==> src/rtl/mmx_pkg.sv <==
// rtl/mmx_pkg.sv - shared defaults, source encodings and writeback record for the MMX writeback path
package mmx_pkg;

    // Default widths of the MMX writeback path
    localparam int MMX_DATA_W = 64;
    localparam int MMX_REG_W  = 3;

    // Writeback source encodings, as seen on grant_src
    localparam logic SRC_ALU  = 1'b0;
    localparam logic SRC_LOAD = 1'b1;

    // One writeback at the default widths: destination register, result data, producing pipe
    typedef struct packed {
        logic [MMX_REG_W-1:0]  rd;
        logic [MMX_DATA_W-1:0] data;
        logic                  src;
    } wb_rec_t;

    // Pack a writeback record from its fields
    function automatic wb_rec_t make_wb_rec(input logic [MMX_REG_W-1:0]  rd,
                                            input logic [MMX_DATA_W-1:0] data,
                                            input logic                  src);
        wb_rec_t rec;
        rec.rd   = rd;
        rec.data = data;
        rec.src  = src;
        return rec;
    endfunction

endpackage

==> src/rtl/mmx_rr_pick.sv <==
// rtl/mmx_rr_pick.sv - two-input picker returning a one-hot grant, pointer breaks ties
module mmx_rr_pick (
    input  logic       valid0_i,
    input  logic       valid1_i,
    input  logic       ptr_i,
    output logic [1:0] grant_o
);

    // A lone requester always wins; when both ask, the pointer names the winner
    always_comb begin
        grant_o    = 2'b00;
        grant_o[0] = valid0_i && (!valid1_i || (ptr_i == 1'b0));
        grant_o[1] = valid1_i && (!valid0_i || (ptr_i == 1'b1));
    end

endmodule

==> src/rtl/mmx_wb_arbiter.sv <==
// rtl/mmx_wb_arbiter.sv - two-pipe MMX writeback arbiter with one output holding register (MMX_WB_RR_EN selects round-robin)
module mmx_wb_arbiter
    import mmx_pkg::*;
#(
    parameter int DATA_W = MMX_DATA_W,
    parameter int REG_W  = MMX_REG_W
) (
    input  logic              clk,
    input  logic              reset,
    input  logic              req0_valid,
    input  logic [REG_W-1:0]  req0_reg,
    input  logic [DATA_W-1:0] req0_data,
    output logic              req0_ready,
    input  logic              req1_valid,
    input  logic [REG_W-1:0]  req1_reg,
    input  logic [DATA_W-1:0] req1_data,
    output logic              req1_ready,
    input  logic              wb_ready,
    output logic              write_enable,
    output logic [REG_W-1:0]  write_select,
    output logic [DATA_W-1:0] write_data,
    output logic              grant_src
);

    // Held writeback: same layout as wb_rec_t plus a valid bit, at the configured widths
    typedef struct packed {
        logic              en;
        logic [REG_W-1:0]  rd;
        logic [DATA_W-1:0] data;
        logic              src;
    } hold_t;

    hold_t      hold_q, hold_d;
    logic       ptr;
    logic [1:0] grant;
    logic       slot_free;
    logic       accept;
    logic       contested;

`ifdef MMX_WB_RR_EN
    logic ptr_q, ptr_d;
    assign ptr = ptr_q;
`else
    // Fixed priority: the load pipe takes every contested cycle
    assign ptr = SRC_LOAD;
`endif

    mmx_rr_pick u_pick (
        .valid0_i (req0_valid),
        .valid1_i (req1_valid),
        .ptr_i    (ptr),
        .grant_o  (grant)
    );

    // The slot can take a new writeback when empty or draining this cycle
    assign slot_free  = !hold_q.en || wb_ready;
    assign contested  = req0_valid && req1_valid;

    // Readies are gated by reset so nothing is accepted while the flops are cleared
    assign req0_ready = reset && slot_free && grant[0];
    assign req1_ready = reset && slot_free && grant[1];
    assign accept     = req0_ready || req1_ready;

    // Next held writeback: load on accept (drain and refill share a cycle), clear on a bare drain
    always_comb begin
        hold_d = hold_q;
        if (accept) begin
            hold_d.en   = 1'b1;
            hold_d.src  = req1_ready ? SRC_LOAD : SRC_ALU;
            hold_d.rd   = req1_ready ? req1_reg  : req0_reg;
            hold_d.data = req1_ready ? req1_data : req0_data;
        end else if (wb_ready) begin
            hold_d.en   = 1'b0;
        end
    end

    // Output holding register, cleared immediately by reset
    always_ff @(posedge clk or negedge reset) begin
        if (!reset) begin
            hold_q <= '0;
        end else begin
            hold_q <= hold_d;
        end
    end

`ifdef MMX_WB_RR_EN
    // After a contested accept the pointer moves to the pipe that lost
    always_comb begin
        ptr_d = ptr_q;
        if (accept && contested) begin
            ptr_d = req1_ready ? SRC_ALU : SRC_LOAD;
        end
    end

    // Pointer register, ALU preferred out of reset
    always_ff @(posedge clk or negedge reset) begin
        if (!reset) begin
            ptr_q <= SRC_ALU;
        end else begin
            ptr_q <= ptr_d;
        end
    end
`else
    logic unused_contested;
    assign unused_contested = contested;
`endif

    assign write_enable = hold_q.en;
    assign write_select = hold_q.rd;
    assign write_data   = hold_q.data;
    assign grant_src    = hold_q.src;

endmodule

==> config.mk <==
export PLATFORM = asap7
export DESIGN_NAME = mmx_wb_arbiter
export DESIGN_NICKNAME = d
export VERILOG_FILES = /design/src/rtl/mmx_pkg.sv /design/src/rtl/mmx_rr_pick.sv /design/src/rtl/mmx_wb_arbiter.sv
export SDC_FILE = /design/constraint.sdc
export NUM_CORES = 1
export LEC_CHECK = 0
export CAP_MARGIN = 30
export CORE_UTILIZATION = 68
export CORNER = BC
export DETAILED_ROUTE_END_ITERATION = 16
export DONT_BUFFER_PORTS = 1
export PLACE_DENSITY = 0.84
export SYNTH_ARGS = -nofsm -noshare
export SYNTH_HDL_FRONTEND = slang
export SYNTH_HIERARCHICAL = 1
export SYNTH_MINIMUM_KEEP_SIZE = 0
export SYNTH_SLANG_ARGS = --single-unit
==> constraint.sdc <==
# times in ps, capacitances in fF
create_clock -name clk -period 480 [get_ports clk]
set_clock_uncertainty 10 [all_clocks]
set_input_delay 48 -clock clk [delete_from_list [all_inputs] [get_ports clk]]
set_output_delay 48 -clock clk [all_outputs]
set_load 0.5 [all_outputs]
==> summary.md, run 1 <==
| Metric | Value |
|---|---|
| Status | finished, final reports clean |
| DRT iter0 DRCs | 104 |
| Lkg Pwr | 33.05 nW |
| Crit path cell chain | OA21x2 -> NAND3x1 -> BUFx3 -> OA211x2 |
| Area grow syn2layout | 17.89% |
| Antenna Diode Count | 0 |
| Num ports | 210 |
| Pwr Density | 8915 nW/µm² |
| Minimum clock period | 277.2 ps |
| CP bufs+invs | 1 |
| Site row count | 33 |
| Worst-skew pair later-pin latency | 45 ps |
| Hpwl dp | 886.1 µm |
| Commonest cells after routing, fill and taps aside | 139 x INVx1, 80 x BUFx2, 71 x TIEHIx1, 69 x DFFASRHQNx1 |
| Commonest non-fill, non-tap cell in the layout | INVx1 |
| CTS Buf Count | 9 |
| Port-buffer cells | 0 |
| CTS resizes | 0 |
| Period Utilization, post-route | 57.74% |
| Vias/cell | 6.404 |
| Post-CTS setup buffer count | 0 |
| Die Area | 121.2 µm² |
| Nets | 713 |
| Sw Pwr | 0.0001733 W |
| Cell taking the most area after synthesis | DFFASRHQNx1 |
| Core area | 79.87 µm² |
| Startpoint Class | flop |
| Seq/Total Area, Yosys | 47.41% |
| First-pass GRT wire length | 1903 µm |
| Area share of the largest cell type after synthesis | 47.41% |
| Synth area leaders | DFFASRHQNx1 47%, OA211x2 14%, INVx1 11% |
| RSZ-0062 raised after global routing | false |
| Number of synthesized register bits | 69 |
| CP top delay family | simple AND/OR/NAND/NOR gates |
| Fmax | 3608 MHz |
| Compound-cell area share of the yosys netlist | 15.70% |
| Slew of the pin with the lowest slew margin | 194.1 ps |
| Die Y | 11.01 µm |
| Initial Utilization | 69.08% |
| Slew headroom | 39.34% |
| GRT Total Usage | 12.22% |
| Final hold vios | 0 |
| Synth Area per Inst | 0.1248 µm² |
| Worst-path maximum fanout | 38 |
| Main combinational cell family by area after synthesis | simple AND/OR/NAND/NOR gates |
| Clock sinks | 69 |
| WL final | 1225 µm |
| Switch share | 29.89% |
| Critical Path End Type | flop |
| Logic pwr share | 32.4% |
| Remaining global-route overflow | 0 |
| Fin Setup TNS | 0 ps |
| Crit Path Category | flop to flop |
| Slowest cell on the critical path | NAND3x1 |
| Clock slew at reported path FFs | 27 ps |
| CTS root buffer | BUFx2 |
| Synth unique cells | 16 |
| R2R setup slack | 203 ps |
| Xor-xnor portion of the synthesized cell area | 0% |
| Drt pass-1 iters | 2 |
| Post-synthesis adder-cell area fraction | 0% |
| Yosys warning total | 33 |
| Reg power frac | 46.8% |
| Antenna viol nets, final | 0 |
| Drt drc | 0 |
| Mapped Cells | 442 |
| Die Width | 11.01 µm |
| Wire per inst | 1.902 µm |
| Largest net degree at the start of global routing | 70 |
| Mapped Area | 55.17 µm² |
| Vias | 4,124 |
| Critical path's largest stage delay | 79 ps |
| WP data required | 502 ps |
| # setup viols final | 0 |
| Pint | 0.0004065 W |
| CTS tree | built |
| Vias in the first global route | 4,029 |
| Simple-Gate Fraction of Synth Area | 21.70% |
| Hold crit path type | input port to asynchronous set/reset pin |
| Max VDD drop | 0.002378 V |
| RePlAce Congestion | 0.5439 |
| Slew Limit Fails | 0 |
| Clock Tree Buf Depth | 2 |
| Clock share of power | 20.8% |
| Crit path arrival time | 299 ps |
| Non-filler cells, final | 644 |
| H-tree depth | 3 |
| # Max-Cap Violations | 0 |
| Dpl cells | 559 |
| Layout cell share with drive strength beyond 1 | 39.27% |
## layer usage
metal	wire length (µm)	share of wire (%)	track usage, %
M3	530	43	22.70
M2	340	28	23.88
M6	0	0	0
M5	137	11	7.727
M7	0	0	0
M4	217	18	6.642
## cell families after synthesis
logic type / count (synthesis)
other: 1
and+or+nand+nor: 136
AOI/OAI and AO/OA: 74
buffers and inverters: 162
DFF: 69
## power groups by stage
| stage | registers (W) | logic (W) | clock network, W |
|---|---|---|---|
| finish | 0.000271 | 0.000188 | 0.000121 |
| global route | 0.000273 | 0.000198 | 0.000127 |
| CTS | 0.000272 | 0.000187 | 0.000121 |
| detailed placement | 0.000277 | 0.000169 | 0 |
| global placement | 0.000277 | 0.000166 | 0 |
| floorplan | 0.000276 | 0.000157 | 0 |
## final cells by class
class | count | area, µm²
flip-flops and latches | 69 | 26.16
multi-input cells | 210 | 20.63
fillers | 343 | 14.83
inverters | 140 | 6.138
repair buffers | 73 | 5.847
tie cells | 71 | 3.106
well taps | 66 | 1.925
clock buffers | 12 | 0.9769
clock inverters | 3 | 0.2624
## flip-flops by register name, indices dropped and copies added (netlist names)
signal and count:
grant_src 1, write_data 64, write_enable 1, write_select 3
## cells in the mapped netlist, drive strengths merged
cell         n
NAND2       68
DFFASRHQN   69
TIEHI        1
OA221        1
BUF         22
AOI21        1
OA211       68
AO21         2
NAND3        1
INV        140
OR2         67
OA21         2
## path summary, 6_finish.rpt
check	to	from	cells past startpoint
worst max-delay path	write_data[53]	write_enable	4
min in group clk	write_enable	wb_ready	3
worst min register to register	grant_src	grant_src	2
max in group asynchronous	write_data[9]	reset	2
worst min-delay path	write_data[41]	reset	1
worst max register to register	write_data[53]	write_enable	4
## through the flow
step	utilization [%]	hold WS (ps)	total power, W	area, µm²	setup slack, ps
final	81.43	0.03295	0.0005799	65.04	202.8
after CTS	81.03	5.122	0.0005792	64.72	213.1
after detailed placement	73.18	22.18	0.0004460	58.45	211.9
after global routing	81.43	1.245	0.0005989	65.04	198.9
after global placement	72.78	22.27	0.0004432	58.13	213.8
after floorplan	-	21.10	0.0004332	58.23	292.4
## repair_timing
| action | 4_1_cts | 5_1_grt |
|---|---|---|
| endpoints found under the hold margin | 137 | 0 |
| setup endpoints to repair | 0 | 0 |
| hold buffers | 69 | 0 |
No activity file was read; power rests on OpenSTA's default activity.
==> inputs of run 2 (changes only) <==
- CORE_UTILIZATION: 68 -> 57
- PLACE_DENSITY: 0.84 -> 0.75
- clock period: 480 -> 240 ps (I/O delays scaled with it)
==> run 2 against run 1 <==
Against the previous run: the flow now finishes with violations (setup timing); worst hold slack better by 1.2 ps; combinational power rose to 2.9 times the previous value; routed wire length is 33% higher; final cell count up 31%; sequential share of layout area decreased by 7.5 points; register-to-register slack got worse by 190 ps; setup slack worse by 210 ps; first-iteration DRC count shrank 31%; critical path depth increased by 8; total power is 140% higher; critical path type is now input port to flop; largest cell class unchanged.
==> summary.md, run 2 (same netlist as run 1, synthesis figures left out) <==
| Metric | Value |
|---|---|
| Vias/cell | 6.152 (-3.9%) |
| Num ports | 210 (unchanged) |
| Hold crit path type | input port to flop |
| Pint | 0.0009932 W (+140%) |
| Startpoint Class | input port |
| Slew Limit Fails | 0 (unchanged) |
| Crit path arrival time | 270 ps (-30 ps) |
| Drt drc | 0 (unchanged) |
| Nets | 908 (+27%) |
| Slowest cell on the critical path | BUFx3 |
| Critical Path End Type | flop |
| Worst-skew pair later-pin latency | 45 ps (about the same) |
| Hpwl dp | 900.3 µm (+1.6%) |
| WP data required | 262 ps (-240 ps) |
| Critical path's largest stage delay | 35 ps (-43 ps) |
| Vias in the first global route | 4,434 (+10%) |
| # setup viols final | 28 (+28) |
| Core area | 95.00 µm² (+19%) |
| Period Utilization, post-route | 103.0% |
| Slew of the pin with the lowest slew margin | 69.07 ps (-125.0 ps) |
| Setup WS post-layout | -7.137 ps (-210.0 ps) |
| Crit Path Category | input port to flop |
| Slew headroom | 78.42% (+39 points) |
| CP top delay family | buffers and inverters |
| Pwr Density | 17,300 nW/µm² (+94%) |
| Max reg flops | 64 (unchanged) |
| Max VDD drop | 0.006115 V (+160%) |
| Vias | 5,192 (+26%) |
| Hold path startpoint | req1_data[36] |
| Commonest cells after routing, fill and taps aside | 269 x BUFx2, 139 x INVx1, 71 x TIEHIx1, 69 x DFFASRHQNx1 |
| Port-buffer cells | 0 (unchanged) |
| Remaining global-route overflow | 0 (unchanged) |
| First-pass GRT wire length | 2009 µm (+5.6%) |
| Final hold vios | 0 (unchanged) |
| Wire per inst | 1.937 µm (+1.8%) |
| Design area | 80.04 µm² (+23%) |
| Drt pass-1 iters | 4 (+2) |
| Reg power frac | 39.3% (-7.5 points) |
| Worst-path maximum fanout | 33 (-13%) |
| Setup crit start | reset |
| Fmax | 4046 MHz |
| WL final | 1635 µm (+33%) |
| CTS Buf Count | 9 (unchanged) |
| Logic pwr share | 39.5% (+7.1 points) |
| Violated checks | setup timing |
| Die Y | 11.84 µm (+7.5%) |
| Layout cell share with drive strength beyond 1 | 54.53% (+15 points) |
| CTS resizes | 0 (unchanged) |
| Minimum clock period | 247.1 ps |
| Area grow syn2layout | 45.08% |
| RePlAce Congestion | 0.5669 (+4.2%) |
| GRT Total Usage | 11.35% (-0.87 points) |
| CTS tree | built |
| Lkg Pwr | 42.94 nW (+30%) |
| Largest net degree at the start of global routing | 71 (+1.4%) |
| Die Width | 11.84 µm (+7.5%) |
| Status | complete, but fails checks |
| Switch share | 28.28% (-1.6 points) |
| Crit path cell chain | BUFx2 -> BUFx2 -> BUFx2 -> BUFx2 -> BUFx16f -> BUFx16f -> OA21x2 -> NAND3x1 -> BUFx3 -> OA211x2 -> BUFx2 -> BUFx2 |
| Sw Pwr | 0.0003916 W (+130%) |
| Post-CTS setup buffer count | 0 (unchanged) |
| Final Util | 84.25% (+2.8 points) |
| DRT iter0 DRCs | 72 (-31%) |
| Clock sinks | 69 (unchanged) |
| # Max-Cap Violations | 0 (unchanged) |
| Cell seen most often among critical-path stages | BUFx2 |
| CP bufs+invs | 9 (+8) |
| Clock slew at reported path FFs | 23 ps (-4 ps) |
| DP Area | 58.98 µm² (+0.90%) |
| Initial Utilization | 58.07% (-11 points) |
| Fillers | 352 (+2.6%) |
| CTS root buffer | BUFx2 |
| Die Area | 140.1 µm² (+16%) |
| Site row count | 36 (+9.1%) |
| Commonest non-fill, non-tap cell in the layout | BUFx2 |
| RR Startpoint | write_enable |
| H-tree depth | 3 (unchanged) |
| Antenna Diode Count | 0 (unchanged) |
| Antenna viol nets, final | 0 (unchanged) |
| Clock share of power | 21.2% (+0.4 points) |
| Clock Tree Buf Depth | 2 (unchanged) |
-- run 2: cell types whose count changed in the layout (fill, tap and decap cells not counted) --
cell / change
INVx4: -1
BUFx6f: +4
INVx3: -1
BUFx8: +1
BUFx12: +2
BUFx3: +1
BUFx2: +189
INVx5: -1
-- run 2: per-stage QoR --
stage | hold WS [ps] | worst slack (ps) | TNS (ps) | total power [W] | instances
floorplan | -2.904 | 65.00 | 0 | 0.0008664 | 512
global placement | -1.596 | 50.61 | 0 | 0.0008888 | 569
detailed placement | -1.811 | 47.40 | 0 | 0.0008938 | 569
CTS | -25.65 | 5.781 | 0 | 0.001286 | 701
global route | -0.5156 | -3.001 | -26.28 | 0.001423 | 844
finish | 1.249 | -7.137 | -108.1 | 0.001385 | 844
-- run 2: layer usage --
metal / track usage, % / wire, µm / up-vias
M5: 7.259 / 170 / 6
M6: 0 / 0 / 2
M3: 22.77 / 817 / 550
M4: 5.350 / 261 / 179
M1: - / - / 1892
M2: 20.93 / 386 / 2563
M7: 0 / 0 / -
-- run 2: final cells by class --
type / count / area, µm² / area share (%)
clock buffers: 14 / 1.545 / 1.931
inverters: 140 / 6.138 / 7.668
multi-input cells: 210 / 20.63 / 25.77
flip-flops and latches: 69 / 26.16 / 32.68
well taps: 72 / 2.100 / 2.623
tie cells: 71 / 3.106 / 3.880
repair buffers: 268 / 20.37 / 25.45
-- run 2: power groups by stage --
stage | logic (W) | clock network (W) | registers [W]
detailed placement | 0.000339 | 0 | 0.000555
finish | 0.000547 | 0.000293 | 0.000545
floorplan | 0.000315 | 0 | 0.000552
global route | 0.000570 | 0.000305 | 0.000548
global placement | 0.000335 | 0 | 0.000554
CTS | 0.000450 | 0.000292 | 0.000544
-- run 2: timing repair --
item | 4_1_cts | 5_1_grt
hold endpoints to repair | 138 | 106
endpoints found under the setup margin | 0 | 0
hold buffers | 118 | 141
-- run 2: path summary, 6_finish.rpt --
path / end / slack (ps) / depth (start not counted)
worst max-delay path: write_data[51] / -7 / 12
worst min-delay path: write_data[36] / 1 / 4
worst max register to register: write_data[56] / 11 / 6
worst min register to register: grant_src / 41 / 2
max in group asynchronous: write_data[14] / 153 / 6
min in group asynchronous: write_data[30] / 13 / 5
-- run 2: worst register-to-register path: cells and delay by family, from the launching register on --
family          cells  stage delay [ps]
flops               1               54
compound gates      2               75
buf+inv             3               60
simple gates        1               28
==> inputs of run 3 (changes only) <==
- CORE_UTILIZATION: 57 -> 40
- PLACE_DENSITY: 0.75 -> 0.56
==> run 3 against run 2 <==
Against the previous run: sequential share of layout area is 0.27 points lower; clock power up 15%; final cell count grew 2.3%; via count down 4.1%; critical path depth is 6 lower; combinational power is 6.4% higher; total power grew 5.6%; the flow finishes with violations (hold timing); register-to-register slack improved by 6 ps; die area is 35% higher; setup slack better by 24 ps; non-clock buffer count grew 5; routed wire length decreased by 8.1%.
==> summary.md, run 3 (same netlist as run 1, synthesis figures left out) <==
| Metric | Value |
|---|---|
| Status | complete, but fails checks |
| Violated checks | hold timing |
| Routed wl M3 | 706 µm (-14%) |
| Register area | 26.16 µm² (unchanged) |
| Wire length on M2 | 487 µm (+26%) |
| Design area | 80.70 µm² (+0.82%) |
| Area grow syn2layout | 46.27% |
| Slew of the pin with the lowest slew margin | 109.6 ps (+40.52 ps) |
| Hold crit path type | input port to flop |
| CTS tree | built |
| Vias/cell | 5.769 (-6.2%) |
| Fillers | 726 (+110%) |
| WP data required | 273 ps (+10 ps) |
| Dpl cells | 582 (+2.3%) |
| Antenna viol nets, final | 0 (unchanged) |
| Cell seen most often among critical-path stages | BUFx2 |
| Non-filler cells, final | 863 (+2.3%) |
| Clock Tree Buf Depth | 2 (unchanged) |
| First-pass GRT wire length | 2127 µm (+5.9%) |
| Critical Path End Type | flop |
| DRT iter0 DRCs | 86 (+19%) |
| Initial Utilization | 40.55% (-18 points) |
| Hold path startpoint | req0_data[23] |
| Hpwl dp | 923.5 µm (+2.6%) |
| # setup viols final | 0 (-100%) |
| Commonest cells after routing, fill and taps aside | 267 x BUFx2, 139 x INVx1, 71 x TIEHIx1, 69 x DFFASRHQNx1 |
| Post-CTS setup buffer count | 0 (unchanged) |
| Crit path arrival time | 256 ps (-14 ps) |
| Max VDD drop | 0.006615 V (+8.2%) |
| Pwr Density | 18,120 nW/µm² (+4.8%) |
| Core area | 136.0 µm² (+43%) |
| Worst-skew pair later-pin latency | 46 ps (+2 ps) |
| Die Width | 13.74 µm (+16%) |
| # Max-Cap Violations | 0 (unchanged) |
| Die Area | 188.9 µm² (+35%) |
| Fmax | 4487 MHz (+11%) |
| RSZ-0062 raised after global routing | false |
| Hold Path End | write_data[23] |
| Critical path's largest stage delay | 51 ps (+15 ps) |
| R2R setup slack | 17 ps (+6 ps) |
| Slew Limit Fails | 0 (unchanged) |
| Num ports | 210 (unchanged) |
| Commonest non-fill, non-tap cell in the layout | BUFx2 |
| Nets | 913 (+0.55%) |
| Layout cell share with drive strength beyond 1 | 54.83% (+0.29 points) |
| DR WL M4 | 172 µm (-34%) |
| Drt pass-1 iters | 4 (unchanged) |
| Clock slew at reported path FFs | 15 ps (-8 ps) |
| CTS root buffer | BUFx4 |
| DP Area | 59.18 µm² (+0.35%) |
| Final hold vios | 3 (+3) |
| Die Y | 13.74 µm (+16%) |
| Hold_ws | -0.9643 ps (-2.214 ps) |
| Fin Setup TNS | 0 ps (+108.1 ps) |
| Antenna Diode Count | 0 (unchanged) |
| WL final | 1502 µm (-8.1%) |
| Area taken by multi-input logic gates | 20.63 µm² (unchanged) |
| Slew headroom | 65.75% (-13 points) |
| Slowest cell on the critical path | DFFASRHQNx1 |
| Minimum clock period | 222.8 ps (-24.30 ps) |
| Lkg Pwr | 43.30 nW (+0.84%) |
| Largest net degree at the start of global routing | 70 (-1.4%) |
| Worst-path maximum fanout | 44 (+33%) |
| Drt drc | 0 (unchanged) |
| Hold depth | 3 (-1) |
| Crit Path Category | flop to flop |
| R2R Path End | write_data[19] |
| H-tree depth | 3 (unchanged) |
| Final Util | 59.32% (-25 points) |
| Site row count | 43 (+19%) |
| RePlAce Congestion | 0.5568 (-1.8%) |
| Wire per inst | 1.740 µm (-10%) |
| Period Utilization, post-route | 92.85% (-10 points) |
| GRT Total Usage | 8.931% (-2.4 points) |
| Worst r2r path cells | 6 (unchanged) |
| Max reg flops | 64 (unchanged) |
| Startpoint Class | flop |
| Vias in the first global route | 4,339 (-2.1%) |
| Crit path cell chain | OA221x2 -> BUFx3 -> OR2x2 -> OA211x2 -> BUFx2 -> BUFx2 |
| RR Startpoint | write_enable |
| Remaining global-route overflow | 0 (unchanged) |
| CTS Buf Count | 9 (unchanged) |
| Port-buffer cells | 0 (unchanged) |
| Clock sinks | 69 (unchanged) |
| Vias | 4,979 (-4.1%) |
## run 3: cell types whose count changed in the layout (fill, tap and decap cells not counted), sizes merged
cell	change
BUF	+5
## run 3: report_power, final
part	leakage (nW)	switching, W	total, W	internal, W
Clock	1.49	0.000148	0.000336	0.000188
Sequential	8.46	0.0000281	0.000545	0.000517
Combinational	33.4	0.000217	0.000582	0.000364
Total	43.3	0.000394	0.00146	0.00107
## run 3: stage by stage
stage / setup WS (ps) / power (W)
after global placement: 50.80 / 0.0008910
final: 17.16 / 0.001463
after floorplan: 65.00 / 0.0008664
after global routing: 11.56 / 0.001512
after CTS: 32.34 / 0.001340
after detailed placement: 47.25 / 0.0008936
## run 3: how the worst max path moves through the flow
stage / from / end / slack (ps) / cells past startpoint
after floorplan: write_enable / write_data[36] / 65 / 5
after detailed placement: write_enable / write_data[23] / 47 / 4
after CTS: write_enable / write_data[25] / 32 / 5
after global placement: write_enable / write_data[4] / 51 / 4
after global routing: write_enable / write_data[19] / 12 / 6
final: write_enable / write_data[19] / 17 / 6
## run 3: per-layer routing
metal	vias to the layer above	GRT usage, %
M6	0	0
M4	145	4.807
M7	-	0
M2	2553	17.73
M3	377	16.30
M5	2	5.670
M1	1902	-
## run 3: worst max-delay path: cells and delay by family, from the launching register on
family | cells | cell delay, ps
AND/OR/NAND/NOR | 1 | 29
buffers and inverters | 3 | 62
flip-flops | 1 | 51
AO/OA/AOI/OAI | 2 | 57
## run 3: area by class of cell
cell class	count	share of cell area, %
Timing Repair Buffer	273	25.22
Clock buffer	14	2.240
Inverter	140	7.606
Sequential cell	69	32.41
Multi-Input combinational cell	210	25.56
Tie cell	71	3.848
Tap cell	86	3.107
## run 3: what timing repair did
item / 4_1_cts / 5_1_grt
hold buffers: 121 / 145
endpoints found under the hold margin: 138 / 100
resized for setup: 0 / 0
